[config.mk]
export PLATFORM = asap7
export DESIGN_NAME = uio_bus_arbiter
export DESIGN_NICKNAME = d
export VERILOG_FILES = /design/src/rtl/uio_bus_arbiter.sv
export SDC_FILE = /design/constraint.sdc
export NUM_CORES = 1
export LEC_CHECK = 0
export ABC_AREA = 1
export BUFFER_PORTS_ARGS = -buffer_cell BUFx2_ASAP7_75t_R
export CORE_MARGIN = 1.2
export CORE_UTILIZATION = 32
export CORNER = BC
export DETAILED_ROUTE_END_ITERATION = 16
export SETUP_SLACK_MARGIN = 30.0
export SLEW_MARGIN = 20
export SYNTH_ARGS = -nofsm -noshare
export SYNTH_HDL_FRONTEND = slang
export SYNTH_SLANG_ARGS = --single-unit
[constraint.sdc]
# times in ps, capacitances in fF
create_clock -name clk_i -period 340 [get_ports clk_i]
set_input_delay 68 -clock clk_i [delete_from_list [all_inputs] [get_ports clk_i]]
set_output_delay 68 -clock clk_i [all_outputs]
set_load 3 [all_outputs]
[src/rtl/uio_bus_arbiter.sv]
// uio_bus_arbiter: round-robin owner of the shared 8-bit uio pin bus.
// A grant goes IDLE -> TURN (pins tri-stated) -> OWN (bounded burst) -> IDLE.
// Every change of owner passes through IDLE, so the pins always float for
// at least 1+TURNAROUND cycles between two drivers.
//
//   state | meaning
//   IDLE  | no owner, pins tri-stated, arbitrate when ena && |req
//   TURN  | owner chosen, pins still tri-stated for TURNAROUND cycles
//   OWN   | gnt[owner] high, one beat per cycle until last/limit/drop
module uio_bus_arbiter #(
  parameter int NREQ       = 4,
  parameter int MAX_BURST  = 8,
  parameter int TURNAROUND = 1
) (
  input  logic              clk_i,
  input  logic              rst_ni,
  input  logic              ena_i,
  input  logic [NREQ-1:0]   req_i,
  input  logic [NREQ-1:0]   wr_i,
  input  logic [NREQ*8-1:0] wdata_i,
  input  logic [NREQ-1:0]   last_i,
  output logic [NREQ-1:0]   gnt_o,
  output logic [7:0]        rdata_o,
  output logic              rvalid_o,
  output logic              busy_o,
  input  logic [7:0]        uio_in_i,
  output logic [7:0]        uio_out_o,
  output logic [7:0]        uio_oe_o
);

  localparam int OW = (NREQ > 1) ? $clog2(NREQ) : 1;
  localparam int BW = (MAX_BURST > 1) ? $clog2(MAX_BURST) : 1;
  localparam logic [BW-1:0] BEAT_LAST = BW'(MAX_BURST - 1);
  localparam logic [1:0]    TURN_LOAD = 2'(TURNAROUND);

  typedef enum logic [1:0] {IDLE, TURN, OWN} state_t;

  state_t          state_q, state_d;
  logic [OW-1:0]   owner_q, owner_d;
  logic [OW-1:0]   rr_ptr_q, rr_ptr_d;
  logic [BW-1:0]   beat_q, beat_d;
  logic [1:0]      turn_q, turn_d;
  logic [7:0]      rdata_q, rdata_d;
  logic            rvalid_q, rvalid_d;

  logic [OW-1:0]   scan_idx;
  logic [OW-1:0]   pick;
  logic            found;
  logic            own_req, own_wr, own_last;
  logic [7:0]      own_wdata;
  logic            own_exit;
  logic            read_beat;
  logic [OW-1:0]   rr_next;

  // Per-owner views of the request bundle.
  assign own_req   = req_i[owner_q];
  assign own_wr    = wr_i[owner_q];
  assign own_last  = last_i[owner_q];
  assign own_wdata = wdata_i[{owner_q, 3'b000} +: 8];
  assign own_exit  = own_last || (beat_q == BEAT_LAST) || !own_req;
  assign read_beat = (state_q == OWN) && own_req && !own_wr;
  assign rr_next   = (owner_q == OW'(NREQ - 1)) ? '0 : owner_q + 1'b1;

  // Round-robin search: first set request at or above rr_ptr, wrapping.
  always_comb begin
    found    = 1'b0;
    pick     = rr_ptr_q;
    scan_idx = '0;
    for (int i = 0; i < NREQ; i++) begin
      scan_idx = OW'((int'(rr_ptr_q) + i) % NREQ);
      if (!found && req_i[scan_idx]) begin
        found = 1'b1;
        pick  = scan_idx;
      end
    end
  end

  // State register and datapath registers.
  always_ff @(posedge clk_i or negedge rst_ni) begin
    if (!rst_ni) begin
      state_q  <= IDLE;
      owner_q  <= '0;
      rr_ptr_q <= '0;
      beat_q   <= '0;
      turn_q   <= '0;
      rdata_q  <= '0;
      rvalid_q <= 1'b0;
    end else begin
      state_q  <= state_d;
      owner_q  <= owner_d;
      rr_ptr_q <= rr_ptr_d;
      beat_q   <= beat_d;
      turn_q   <= turn_d;
      rdata_q  <= rdata_d;
      rvalid_q <= rvalid_d;
    end
  end

  // Next-state logic: arbitration, turnaround countdown, burst bookkeeping.
  always_comb begin
    state_d  = state_q;
    owner_d  = owner_q;
    rr_ptr_d = rr_ptr_q;
    beat_d   = beat_q;
    turn_d   = turn_q;
    rdata_d  = rdata_q;
    rvalid_d = 1'b0;
    case (state_q)
      IDLE: begin
        beat_d = '0;
        if (ena_i && found) begin
          owner_d = pick;
          if (TURNAROUND > 0) begin
            state_d = TURN;
            turn_d  = TURN_LOAD;
          end else begin
            state_d = OWN;
          end
        end
      end
      TURN: begin
        if (!ena_i) begin
          state_d = IDLE;
        end else if (turn_q <= 2'd1) begin
          state_d = OWN;
        end else begin
          turn_d = turn_q - 2'd1;
        end
      end
      OWN: begin
        if (read_beat) begin
          rdata_d  = uio_in_i;
          rvalid_d = 1'b1;
        end
        if (!ena_i || own_exit) begin
          state_d  = IDLE;
          rr_ptr_d = rr_next;
          beat_d   = '0;
        end else begin
          beat_d = beat_q + 1'b1;
        end
      end
      default: state_d = IDLE;
    endcase
  end

  // Outputs: grant and pin drive come straight from state/owner, so an
  // async reset clears them without waiting for a clock.
  always_comb begin
    gnt_o     = '0;
    uio_oe_o  = 8'h00;
    uio_out_o = 8'h00;
    for (int i = 0; i < NREQ; i++) begin
      gnt_o[i] = (state_q == OWN) && (owner_q == OW'(i));
    end
    if ((state_q == OWN) && own_req && own_wr) begin
      uio_oe_o  = 8'hFF;
      uio_out_o = own_wdata;
    end
  end

  assign rdata_o  = rdata_q;
  assign rvalid_o = rvalid_q;
  assign busy_o   = (state_q != IDLE);

endmodule
==> results of run 1 <==
registers in the layout (all words and copies together) (netlist names):
register	cells
rdata_o	8
beat_q	3
owner_q	2
rr_ptr_q	2
state_q	2
turn_q	2
rvalid_o	1
layout by cell type (no fill, tap or decap), drive strengths merged:
cell type  instances
INV               28
AO221              1
AOI21             18
BUF              105
OA21               9
AO22              19
AOI221             1
OAI21             17
TIEHI             20
XNOR2              2
AND2              10
OR2                1
NOR3               2
NAND2             26
AND3               1
XOR2               2
DFFASRHQN         20
AO21               1
NAND3              5
AOI22              1
NOR2              30
OR4                1
layout make-up:
type	count	area (µm²)
Multi-Input combinational cell	147	16.50
Inverter	28	1.327
Tap cell	66	1.925
Clock buffer	3	0.2187
Timing Repair Buffer	102	7.800
Tie cell	20	0.8748
Sequential cell	20	7.582
Fill cell	459	44.12
kinds of logic after synthesis:
| kind of cell | after synthesis |
|---|---|
| other | 1 |
| xor gates and xnor gates | 4 |
| AOI/OAI and AO/OA | 67 |
| buffers and inverters | 42 |
| and+or+nand+nor | 76 |
| DFF | 20 |
final timing paths:
path / end / depth (start not counted) / from
setup reg to reg: rdata_o[3] / 11 / owner_q[0]
hold reg to reg: turn_q[1] / 1 / turn_q[1]
hold / removal: turn_q[1] / 1 / turn_q[1]
max in group asynchronous: owner_q[0] / 1 / rst_ni
setup / recovery: uio_out_o[4] / 9 / owner_q[0]
min in group asynchronous: rdata_o[1] / 1 / rst_ni
Yosys cell counts (all sizes together):
library cell	count
NOR2	30
INV	28
NAND2	26
DFFASRHQN	20
AO22	19
AOI21	18
OAI21	17
BUF	14
AND2	10
OA21	9
NAND3	5
NOR3	2
XNOR2	2
XOR2	2
AND3	1
AO21	1
AO221	1
AOI221	1
AOI22	1
OR2	1
OR4	1
TIEHI	1
per-layer routing:
layer / global-route usage (%) / share of wire, %
M2: 13.24 / 39
M3: 10.30 / 44
M4: 1.696 / 11
M5: 1.750 / 6.0
M6: 0 / 0
M7: 0 / 0
where the power goes:
| part | switching (µW) | internal, µW | total [µW] | leakage [µW] |
|---|---|---|---|---|
| Sequential | 43.9 | 133 | 177 | 0.00230 |
| Combinational | 330 | 240 | 570 | 0.0168 |
| Clock | 25.2 | 12.1 | 37.3 | 0.000130 |
| Total | 400 | 385 | 784 | 0.0193 |
through the flow:
stage	worst slack [ps]	hold WS (ps)	area [µm²]	util, %	total power [µW]
4_1_cts	31.04	37.54	35.15	43.75	754.0
2_1_floorplan	68.66	35.71	27.32	-	629.3
3_3_place_gp	35.59	36.93	34.39	42.81	701.3
6_report	39.63	37.08	36.23	45.09	784.4
5_1_grt	29.44	39.17	36.23	45.09	820.3
3_5_place_dp	31.80	37.36	34.39	42.81	702.1
what timing repair did:
| item | CTS | global route |
|---|---|---|
| hold buffers | 0 | 0 |
| setup buffers | 4 | 10 |
| gates resized for setup | 3 | 3 |
| gates cloned | 0 | 1 |
| setup endpoints to repair | 16 | 8 |
| pin swaps | 1 | 4 |
==> results.json, run 1 <==
{
  "status": "completed",
  "worstPathMaxFanout": 8,
  "drc": 0,
  "post-place-cells": 368,
  "vdd_drop_max_uv": 3735,
  "rsz0062_at_grt": "false",
  "gr-total-overflow": 0,
  "synthAdderAreaFrac_pct": 0,
  "core-area_um2": 80.35,
  "period_needed_ps": 300.4,
  "crit_chain": "BUFx3 > NOR2x1 > BUFx6f > AO22x1 > AOI221x1 > NOR2x2 > BUFx6f > OA21x2 > BUFx2",
  "fin_cells": 386,
  "wl_m3_um": 271,
  "insertion_delay_ps": 33,
  "ios": 85,
  "start_kind": "flip-flop",
  "finalSetupViolCount": 0,
  "grt_pass1_vias": 2085,
  "critPathMaxStageDelay_ps": 49,
  "path_class": "flip-flop to output pin",
  "synth_comb_area_leader": "compound AO/OA/AOI/OAI gates",
  "yosys_register_bits": 20,
  "die_h_um": 11.50,
  "rows": 33,
  "dr.first_iter.drc_count": 8,
  "drtAntennaViolNets": 0,
  "drt_wl_total_um": 620,
  "htreeDepth": 1,
  "drtPass1Iterations": 2,
  "yosysSeqAreaShare_pct": 28.62,
  "max_cap_viol_count": 0,
  "die_w_um": 11.50,
  "setup-tns-final_ps": 0,
  "synth_compound_area_share_pct": 30.49,
  "start_util_pct": 32.97,
  "slew-limit-headroom_pct": 72.33,
  "critPathCaptureType": "output pin",
  "root_buffer": "BUFx2",
  "cts_sinks": 20,
  "vias": 2201,
  "ff2ff_setup_slack_ps": 82,
  "die-area_um2": 132.2,
  "diodes": 0,
  "post-dp-hpwl_um": 509.3,
  "slew_violations": 0,
  "cts_buffer_depth": 2,
  "place.gp.congestion": 0.5526,
  "grt_pass1_wl_um": 978,
  "worst_ep_required_time_ps": 272,
  "crit_arrival_ps": 232,
  "hp-class": "flip-flop to flip-flop",
  "fin_crit_sh_pct": 88.34,
  "finalHoldViolCount": 0,
  "io_buffers": 84,
  "critPathSlowestCell": "DFFASRHQNx1",
  "m4_wirelength_um": 71,
  "grtUsageTotal_pct": 5.512,
  "layout.nets": 377,
  "wire_per_inst_um": 1.606,
  "worstMarginPinSlew_ps": 88.54,
  "max_freq_mhz": 3329,
  "yosys.area_share.xor_xnor_pct": 2.477,
  "area_growth_pct": 36.76,
  "ys_types": 28,
  "fin_skew_ps": 2.342,
  "powerDensity_nw_per_um2": 21650,
  "avgSynthCellArea_um2": 0.1262,
  "grt_max_degree": 21,
  "clk_pin_slew_ps": 23,
  "synth_top_area_cell": "DFFASRHQNx1",
  "viasPerCell": 5.702,
  "synth_warnings": 1,
  "worst-path-buf-inv": 4,
  "wl_m2_um": 240,
  "ys_top_cells_by_area": "DFFASRHQNx1, NOR2x1, AO22x1",
  "synth.top_cell.area_share_pct": 28.62,
  "cellLeakagePower_uw": 0.01925,
  "cts_tree": "done",
  "yosys.area_share.simple_pct": 28.67,
  "syn-cell-area_um2": 26.49,
  "path_common_cell": "BUFx6f",
  "postSynthCellCount": 210,
  "cts_inserted_buffers": 3,
  "drive_gt1_share_pct": 45.00,
  "critical-path-top-delay-family": "buffers and inverters"
}
Power figures use the tool's default switching activity.
==> run 2: changes to the inputs <==
CAP_MARGIN = 20   (was not set)
CORE_ASPECT_RATIO = 0.5   (was not set)
PLACE_DENSITY = 0.61   (was not set)
==> run 2 against run 1 <==
Against the previous run:
- setup slack worse by 4.4 ps
- largest cell class unchanged
- via count is 0.45% higher
- flip-flop and latch count stayed put
- critical path type unchanged
==> results.json, run 2 (synthesis results as in run 1) <==
{
  "cts_inserted_buffers": 3,
  "multi_input_area_um2": 16.65,
  "largest_register_ffs": 8,
  "max_cap_viol_count": 0,
  "m3_usage_pct": 11.49,
  "finalSetupViolCount": 0,
  "status": "completed",
  "wl_m2_um": 242,
  "drc": 0,
  "wire_per_inst_um": 1.743,
  "worst_ep_required_time_ps": 272,
  "rr_startpoint": "rr_ptr_q[0]",
  "utilization_pct": 44.62,
  "path_class": "flip-flop to output pin",
  "io_buffers": 84,
  "grt_busiest_layer": "M2",
  "post-dp-hpwl_um": 526.5,
  "setup-tns-final_ps": 0,
  "layout_commonest_cell": "BUFx2",
  "vias": 2211,
  "rsz0062_at_grt": "true",
  "die_w_um": 15.27,
  "drt_wl_total_um": 631,
  "fin_skew_ps": 1.627,
  "m4_wirelength_um": 57,
  "ff2ff_setup_slack_ps": 88,
  "crit_arrival_ps": 237,
  "wl_m3_um": 284,
  "start_util_pct": 33.33,
  "slew-limit-headroom_pct": 71.67,
  "htreeDepth": 1,
  "dr.first_iter.drc_count": 20,
  "vdd_drop_max_uv": 7277,
  "root_buffer": "BUFx4",
  "grt_use_m2_pct": 12.00,
  "fin_crit_sh_pct": 89.63,
  "grt_pass1_vias": 2229,
  "core-area_um2": 79.48,
  "drtPass1Iterations": 4,
  "gr-total-overflow": 0,
  "powerDensity_nw_per_um2": 22250,
  "cts_sinks": 20,
  "drtAntennaViolNets": 0,
  "slew_violations": 0,
  "insertion_delay_ps": 39,
  "start_kind": "flip-flop",
  "crit_path_start": "owner_q[1]",
  "grt_max_degree": 21,
  "place.gp.congestion": 0.5468,
  "finalHoldViolCount": 0,
  "use_m4_pct": 2.217,
  "postLayoutCellArea_um2": 35.46,
  "cts_buffer_depth": 2,
  "viasPerCell": 6.108,
  "hp-class": "input port to asynchronous set/reset pin",
  "drive_gt1_share_pct": 44.30,
  "grtUsageTotal_pct": 5.682,
  "max_freq_mhz": 3282,
  "rows": 23,
  "place_area_um2": 33.72,
  "worstMarginPinSlew_ps": 90.65,
  "layout.nets": 372,
  "die_h_um": 8.834,
  "endpoint": "uio_oe_o[5]",
  "seq_area_um2": 7.582,
  "worstPathMaxFanout": 6,
  "die-area_um2": 134.9,
  "critPathCaptureType": "output pin",
  "diodes": 0,
  "area_growth_pct": 33.85,
  "ios": 85,
  "hold_buffers": 0,
  "n_fill_cell": 416,
  "cellLeakagePower_uw": 0.01908,
  "clk_pin_slew_ps": 17,
  "r2r_cells": 10,
  "final_cell_mix": "BUFx2, NOR2x1, NAND2x1, INVx1",
  "grt_pass1_wl_um": 1018,
  "period_needed_ps": 304.7,
  "cts_tree": "done",
  "r2r-end": "owner_q[1]"
}
==> run 2: changes by cell type in the layout (fill, tap and decap cells not counted) <==
cell    delta
BUFx2      -9
BUFx4      +3
BUFx3      +1
BUFx6f     -1
INVx3      +1
NOR2x2     +1
==> run 2: how the worst min path moves through the flow <==
stage | endpoint
after floorplan | turn_q[1]
after global placement | turn_q[1]
after detailed placement | turn_q[1]
after CTS | beat_q[2]
after global routing | rr_ptr_q[1]
final | rr_ptr_q[1]
==> run 2: per-stage QoR <==
stage                     total power [µW]  worst slack (ps)  hold WS [ps]  cells
after floorplan                      629.3             68.66         35.71    229
after global placement               695.3             41.02         36.95    347
after detailed placement             701.8             34.89         37.22    347
after CTS                            776.0             30.37         35.90    358
after global routing                 823.9             26.66         35.30    362
final                                789.1             35.26         34.72    362
==> run 2: repair_timing <==
item / in CTS / in global routing
setup buffers: 6 / 4
hold endpoints to repair: 0 / 0
pin swaps: 3 / 1
resized for setup: 3 / 8
gates cloned: 1 / 0
setup endpoints to repair: 16 / 14
==> run 2: routing by layer <==
metal  part of all wire [%]  vias up
M1                        -      879
M2                       38     1143
M3                       45      147
M4                      9.0       42
M5                      7.3        0
M6                        0        0
M7                        0        -
==> run 2: worst max-delay path, stage by stage, from the launching register on <==
cell         delay, ps
DFFASRHQNx1         50
BUFx3               19
NOR2x2               8
BUFx3               14
AO22x1              19
AOI221x1            27
NOR2x2              23
BUFx6f              19
BUFx2               17
==> run 2: layout make-up <==
| cell class | instances | share of cell area [%] |
|---|---|---|
| Tap cell | 46 | 3.783 |
| Tie cell | 20 | 2.467 |
| Timing Repair Buffer | 96 | 20.60 |
| Clock inverter | 1 | 0.2056 |
| Clock buffer | 3 | 0.8635 |
| Inverter | 28 | 3.742 |
| Sequential cell | 20 | 21.38 |
| Multi-Input combinational cell | 148 | 46.96 |
==> run 2: power breakdown <==
group	internal, µW	switching, µW	total, µW	leakage [µW]
logic	227	329	556	0.0165
clock network	22.8	28.8	51.6	0.000277
registers	133	48.1	181	0.00230
total	383	406	789	0.0191
==> run 3: changes to the inputs <==
==> constraint.sdc (replaced) <==
# times in ps, capacitances in fF
create_clock -name clk_i -period 340 [get_ports clk_i]
set_input_delay 17 -clock clk_i [delete_from_list [all_inputs] [get_ports clk_i]]
set_output_delay 17 -clock clk_i [all_outputs]
set_load 3 [all_outputs]
==> run 3 against run 2 <==
Against the previous run:
- combinational power fell by 7.7%
- via count is 1.1% lower
- final cell count rose by 0.55%
- total power down 4.9%
- critical endpoint is now uio_out_o[7]
- setup slack gained 13 ps
- worst hold slack got worse by 34 ps
- critical path depth up 2
- sequential share of layout area increased by 0.23 points
- die area unchanged
- first-iteration DRC count rose to 3.5 times the previous value
==> results.json, run 3 (synthesis results as in run 1) <==
{
  "rsz0062_at_grt": "false",
  "diodes": 0,
  "worst_slack_ps": 48.40,
  "cellLeakagePower_uw": 0.01828,
  "setup-tns-final_ps": 0,
  "crit_arrival_ps": 275,
  "vias": 2186,
  "critPathSlowestCell": "DFFASRHQNx1",
  "seqPwrFrac_pct": 24.6,
  "max_freq_mhz": 3429,
  "p_comb_share_pct": 68.4,
  "finalSetupViolCount": 0,
  "drc": 0,
  "ios": 85,
  "sw_frac_of_total_pct": 52.44,
  "die_w_um": 15.27,
  "wl_m3_um": 269,
  "finalHoldViolCount": 0,
  "root_buffer": "BUFx4",
  "critPathCaptureType": "output pin",
  "drt_wl_total_um": 629,
  "core-area_um2": 79.48,
  "hp-class": "input port to flip-flop",
  "start_kind": "flip-flop",
  "die_h_um": 8.834,
  "utilization_pct": 44.14,
  "internal_power_uw": 356.8,
  "m4_wirelength_um": 72,
  "crit_chain": "INVx2 > NOR2x1 > AOI22x1 > NAND2x1 > AOI21x1 > NOR2x1 > INVx1 > NOR2x2 > OA21x2 > BUFx2",
  "powerDensity_nw_per_um2": 21390,
  "period_needed_ps": 291.6,
  "worstMarginPinSlew_ps": 90.36,
  "cts_inserted_buffers": 3,
  "rows": 23,
  "grt_max_degree": 21,
  "finalPower_uw": 750.2,
  "slew-limit-headroom_pct": 71.76,
  "worstPathMaxFanout": 16,
  "insertion_delay_ps": 39,
  "wire_per_inst_um": 1.728,
  "largest_register_ffs": 8,
  "worst_ep_required_time_ps": 323,
  "cts_buffer_depth": 2,
  "fin_crit_sh_pct": 85.77,
  "grtUsageTotal_pct": 5.628,
  "cts_sinks": 20,
  "drive_gt1_share_pct": 43.40,
  "fin_skew_ps": 1.664,
  "start_util_pct": 33.33,
  "htreeDepth": 1,
  "final_cell_mix": "BUFx2, NOR2x1, INVx1, NAND2x1",
  "path_common_cell": "NOR2x1",
  "drtAntennaViolNets": 0,
  "dr.first_iter.drc_count": 70,
  "path_class": "flip-flop to output pin",
  "cts_tree": "done",
  "layout.nets": 374,
  "drtPass1Iterations": 2,
  "viasPerCell": 6.005,
  "grt_pass1_vias": 2203,
  "vdd_drop_max_uv": 6989,
  "clkPwrFrac_pct": 6.9,
  "status": "completed",
  "place_ws_ps": 81.93,
  "clk_pin_slew_ps": 17,
  "wl_m2_um": 233,
  "post-place-cells": 345,
  "max_cap_viol_count": 0,
  "critPathMaxStageDelay_ps": 55,
  "layout_commonest_cell": "BUFx2",
  "area_growth_pct": 32.42,
  "io_buffers": 84,
  "slew_violations": 0,
  "place.gp.congestion": 0.5487,
  "gr-total-overflow": 0,
  "fin_cells": 364,
  "n_fill_cell": 410,
  "grt_pass1_wl_um": 1000,
  "die-area_um2": 134.9,
  "post-dp-hpwl_um": 525,
  "switchingPower_uw": 393.4
}
==> run 3: cell types whose count changed in the layout (fill, tap and decap cells not counted), sizes merged <==
cell / before / now
BUF: 99 / 102
NOR2: 31 / 30
==> run 3: what timing repair did <==
| item | in CTS | in global routing |
|---|---|---|
| setup buffers | 0 | 0 |
| resized for setup | 0 | 1 |
| hold endpoints to repair | 29 | 1 |
| endpoints found under the setup margin | 0 | 8 |
| hold buffers | 14 | 1 |
==> run 3: through the flow <==
stage | hold WS (ps) | area [µm²]
6_report | 0.4732 | 35.08
5_1_grt | 0.09364 | 35.08
4_1_cts | 0.1283 | 34.95
3_5_place_dp | 26.82 | 33.55
3_3_place_gp | 26.73 | 33.55
2_1_floorplan | 0.09650 | 27.32
==> run 3: power by group through the flow <==
stage	combinational [µW]	clock, µW	sequential, µW
after global placement	504	0	187
after CTS	515	52.9	185
final	513	52.1	185
after global routing	541	55.6	189
after floorplan	463	0	166
after detailed placement	510	0	187
==> run 3: area by class of cell <==
type	instances	area, µm²	share of cell area, %
clock buffers	3	0.3062	0.8728
clock inverters	1	0.07290	0.2078
inverters	28	1.298	3.699
multi-input cells	147	16.39	46.72
flip-flops and latches	20	7.582	21.61
well taps	46	1.341	3.824
tie cells	20	0.8748	2.494
repair buffers	99	7.217	20.57
==> run 3: routing by layer <==
| layer | track usage (%) | vias to the layer above | part of all wire, % |
|---|---|---|---|
| M4 | 2.424 | 54 | 11 |
| M5 | 2.346 | 0 | 8.6 |
| M3 | 10.53 | 115 | 43 |
| M6 | 0 | 0 | 0 |
| M1 | - | 881 | - |
| M7 | 0 | - | 0 |
| M2 | 12.29 | 1136 | 37 |
==> run 3: path summary, 6_finish.rpt <==
path / startpoint / to / slack, ps / cells past startpoint
worst max-delay path: owner_q[1] / uio_out_o[7] / 48 / 10
worst min-delay path: uio_in_i[0] / rdata_o[0] / 0.5 / 4
worst max register to register: rr_ptr_q[0] / owner_q[0] / 87 / 10
worst min register to register: turn_q[1] / turn_q[1] / 37 / 1
max in group asynchronous: rst_ni / rdata_o[0] / 317 / 3
min in group asynchronous: rst_ni / rr_ptr_q[1] / 5 / 3
==> run 3: critical path: cells and delay by family (launching register included) <==
kind,cells,cell delay (ps)
DFF,1,55
AOI/OAI and AO/OA,3,57
and+or+nand+nor,4,74
buffers and inverters,3,45
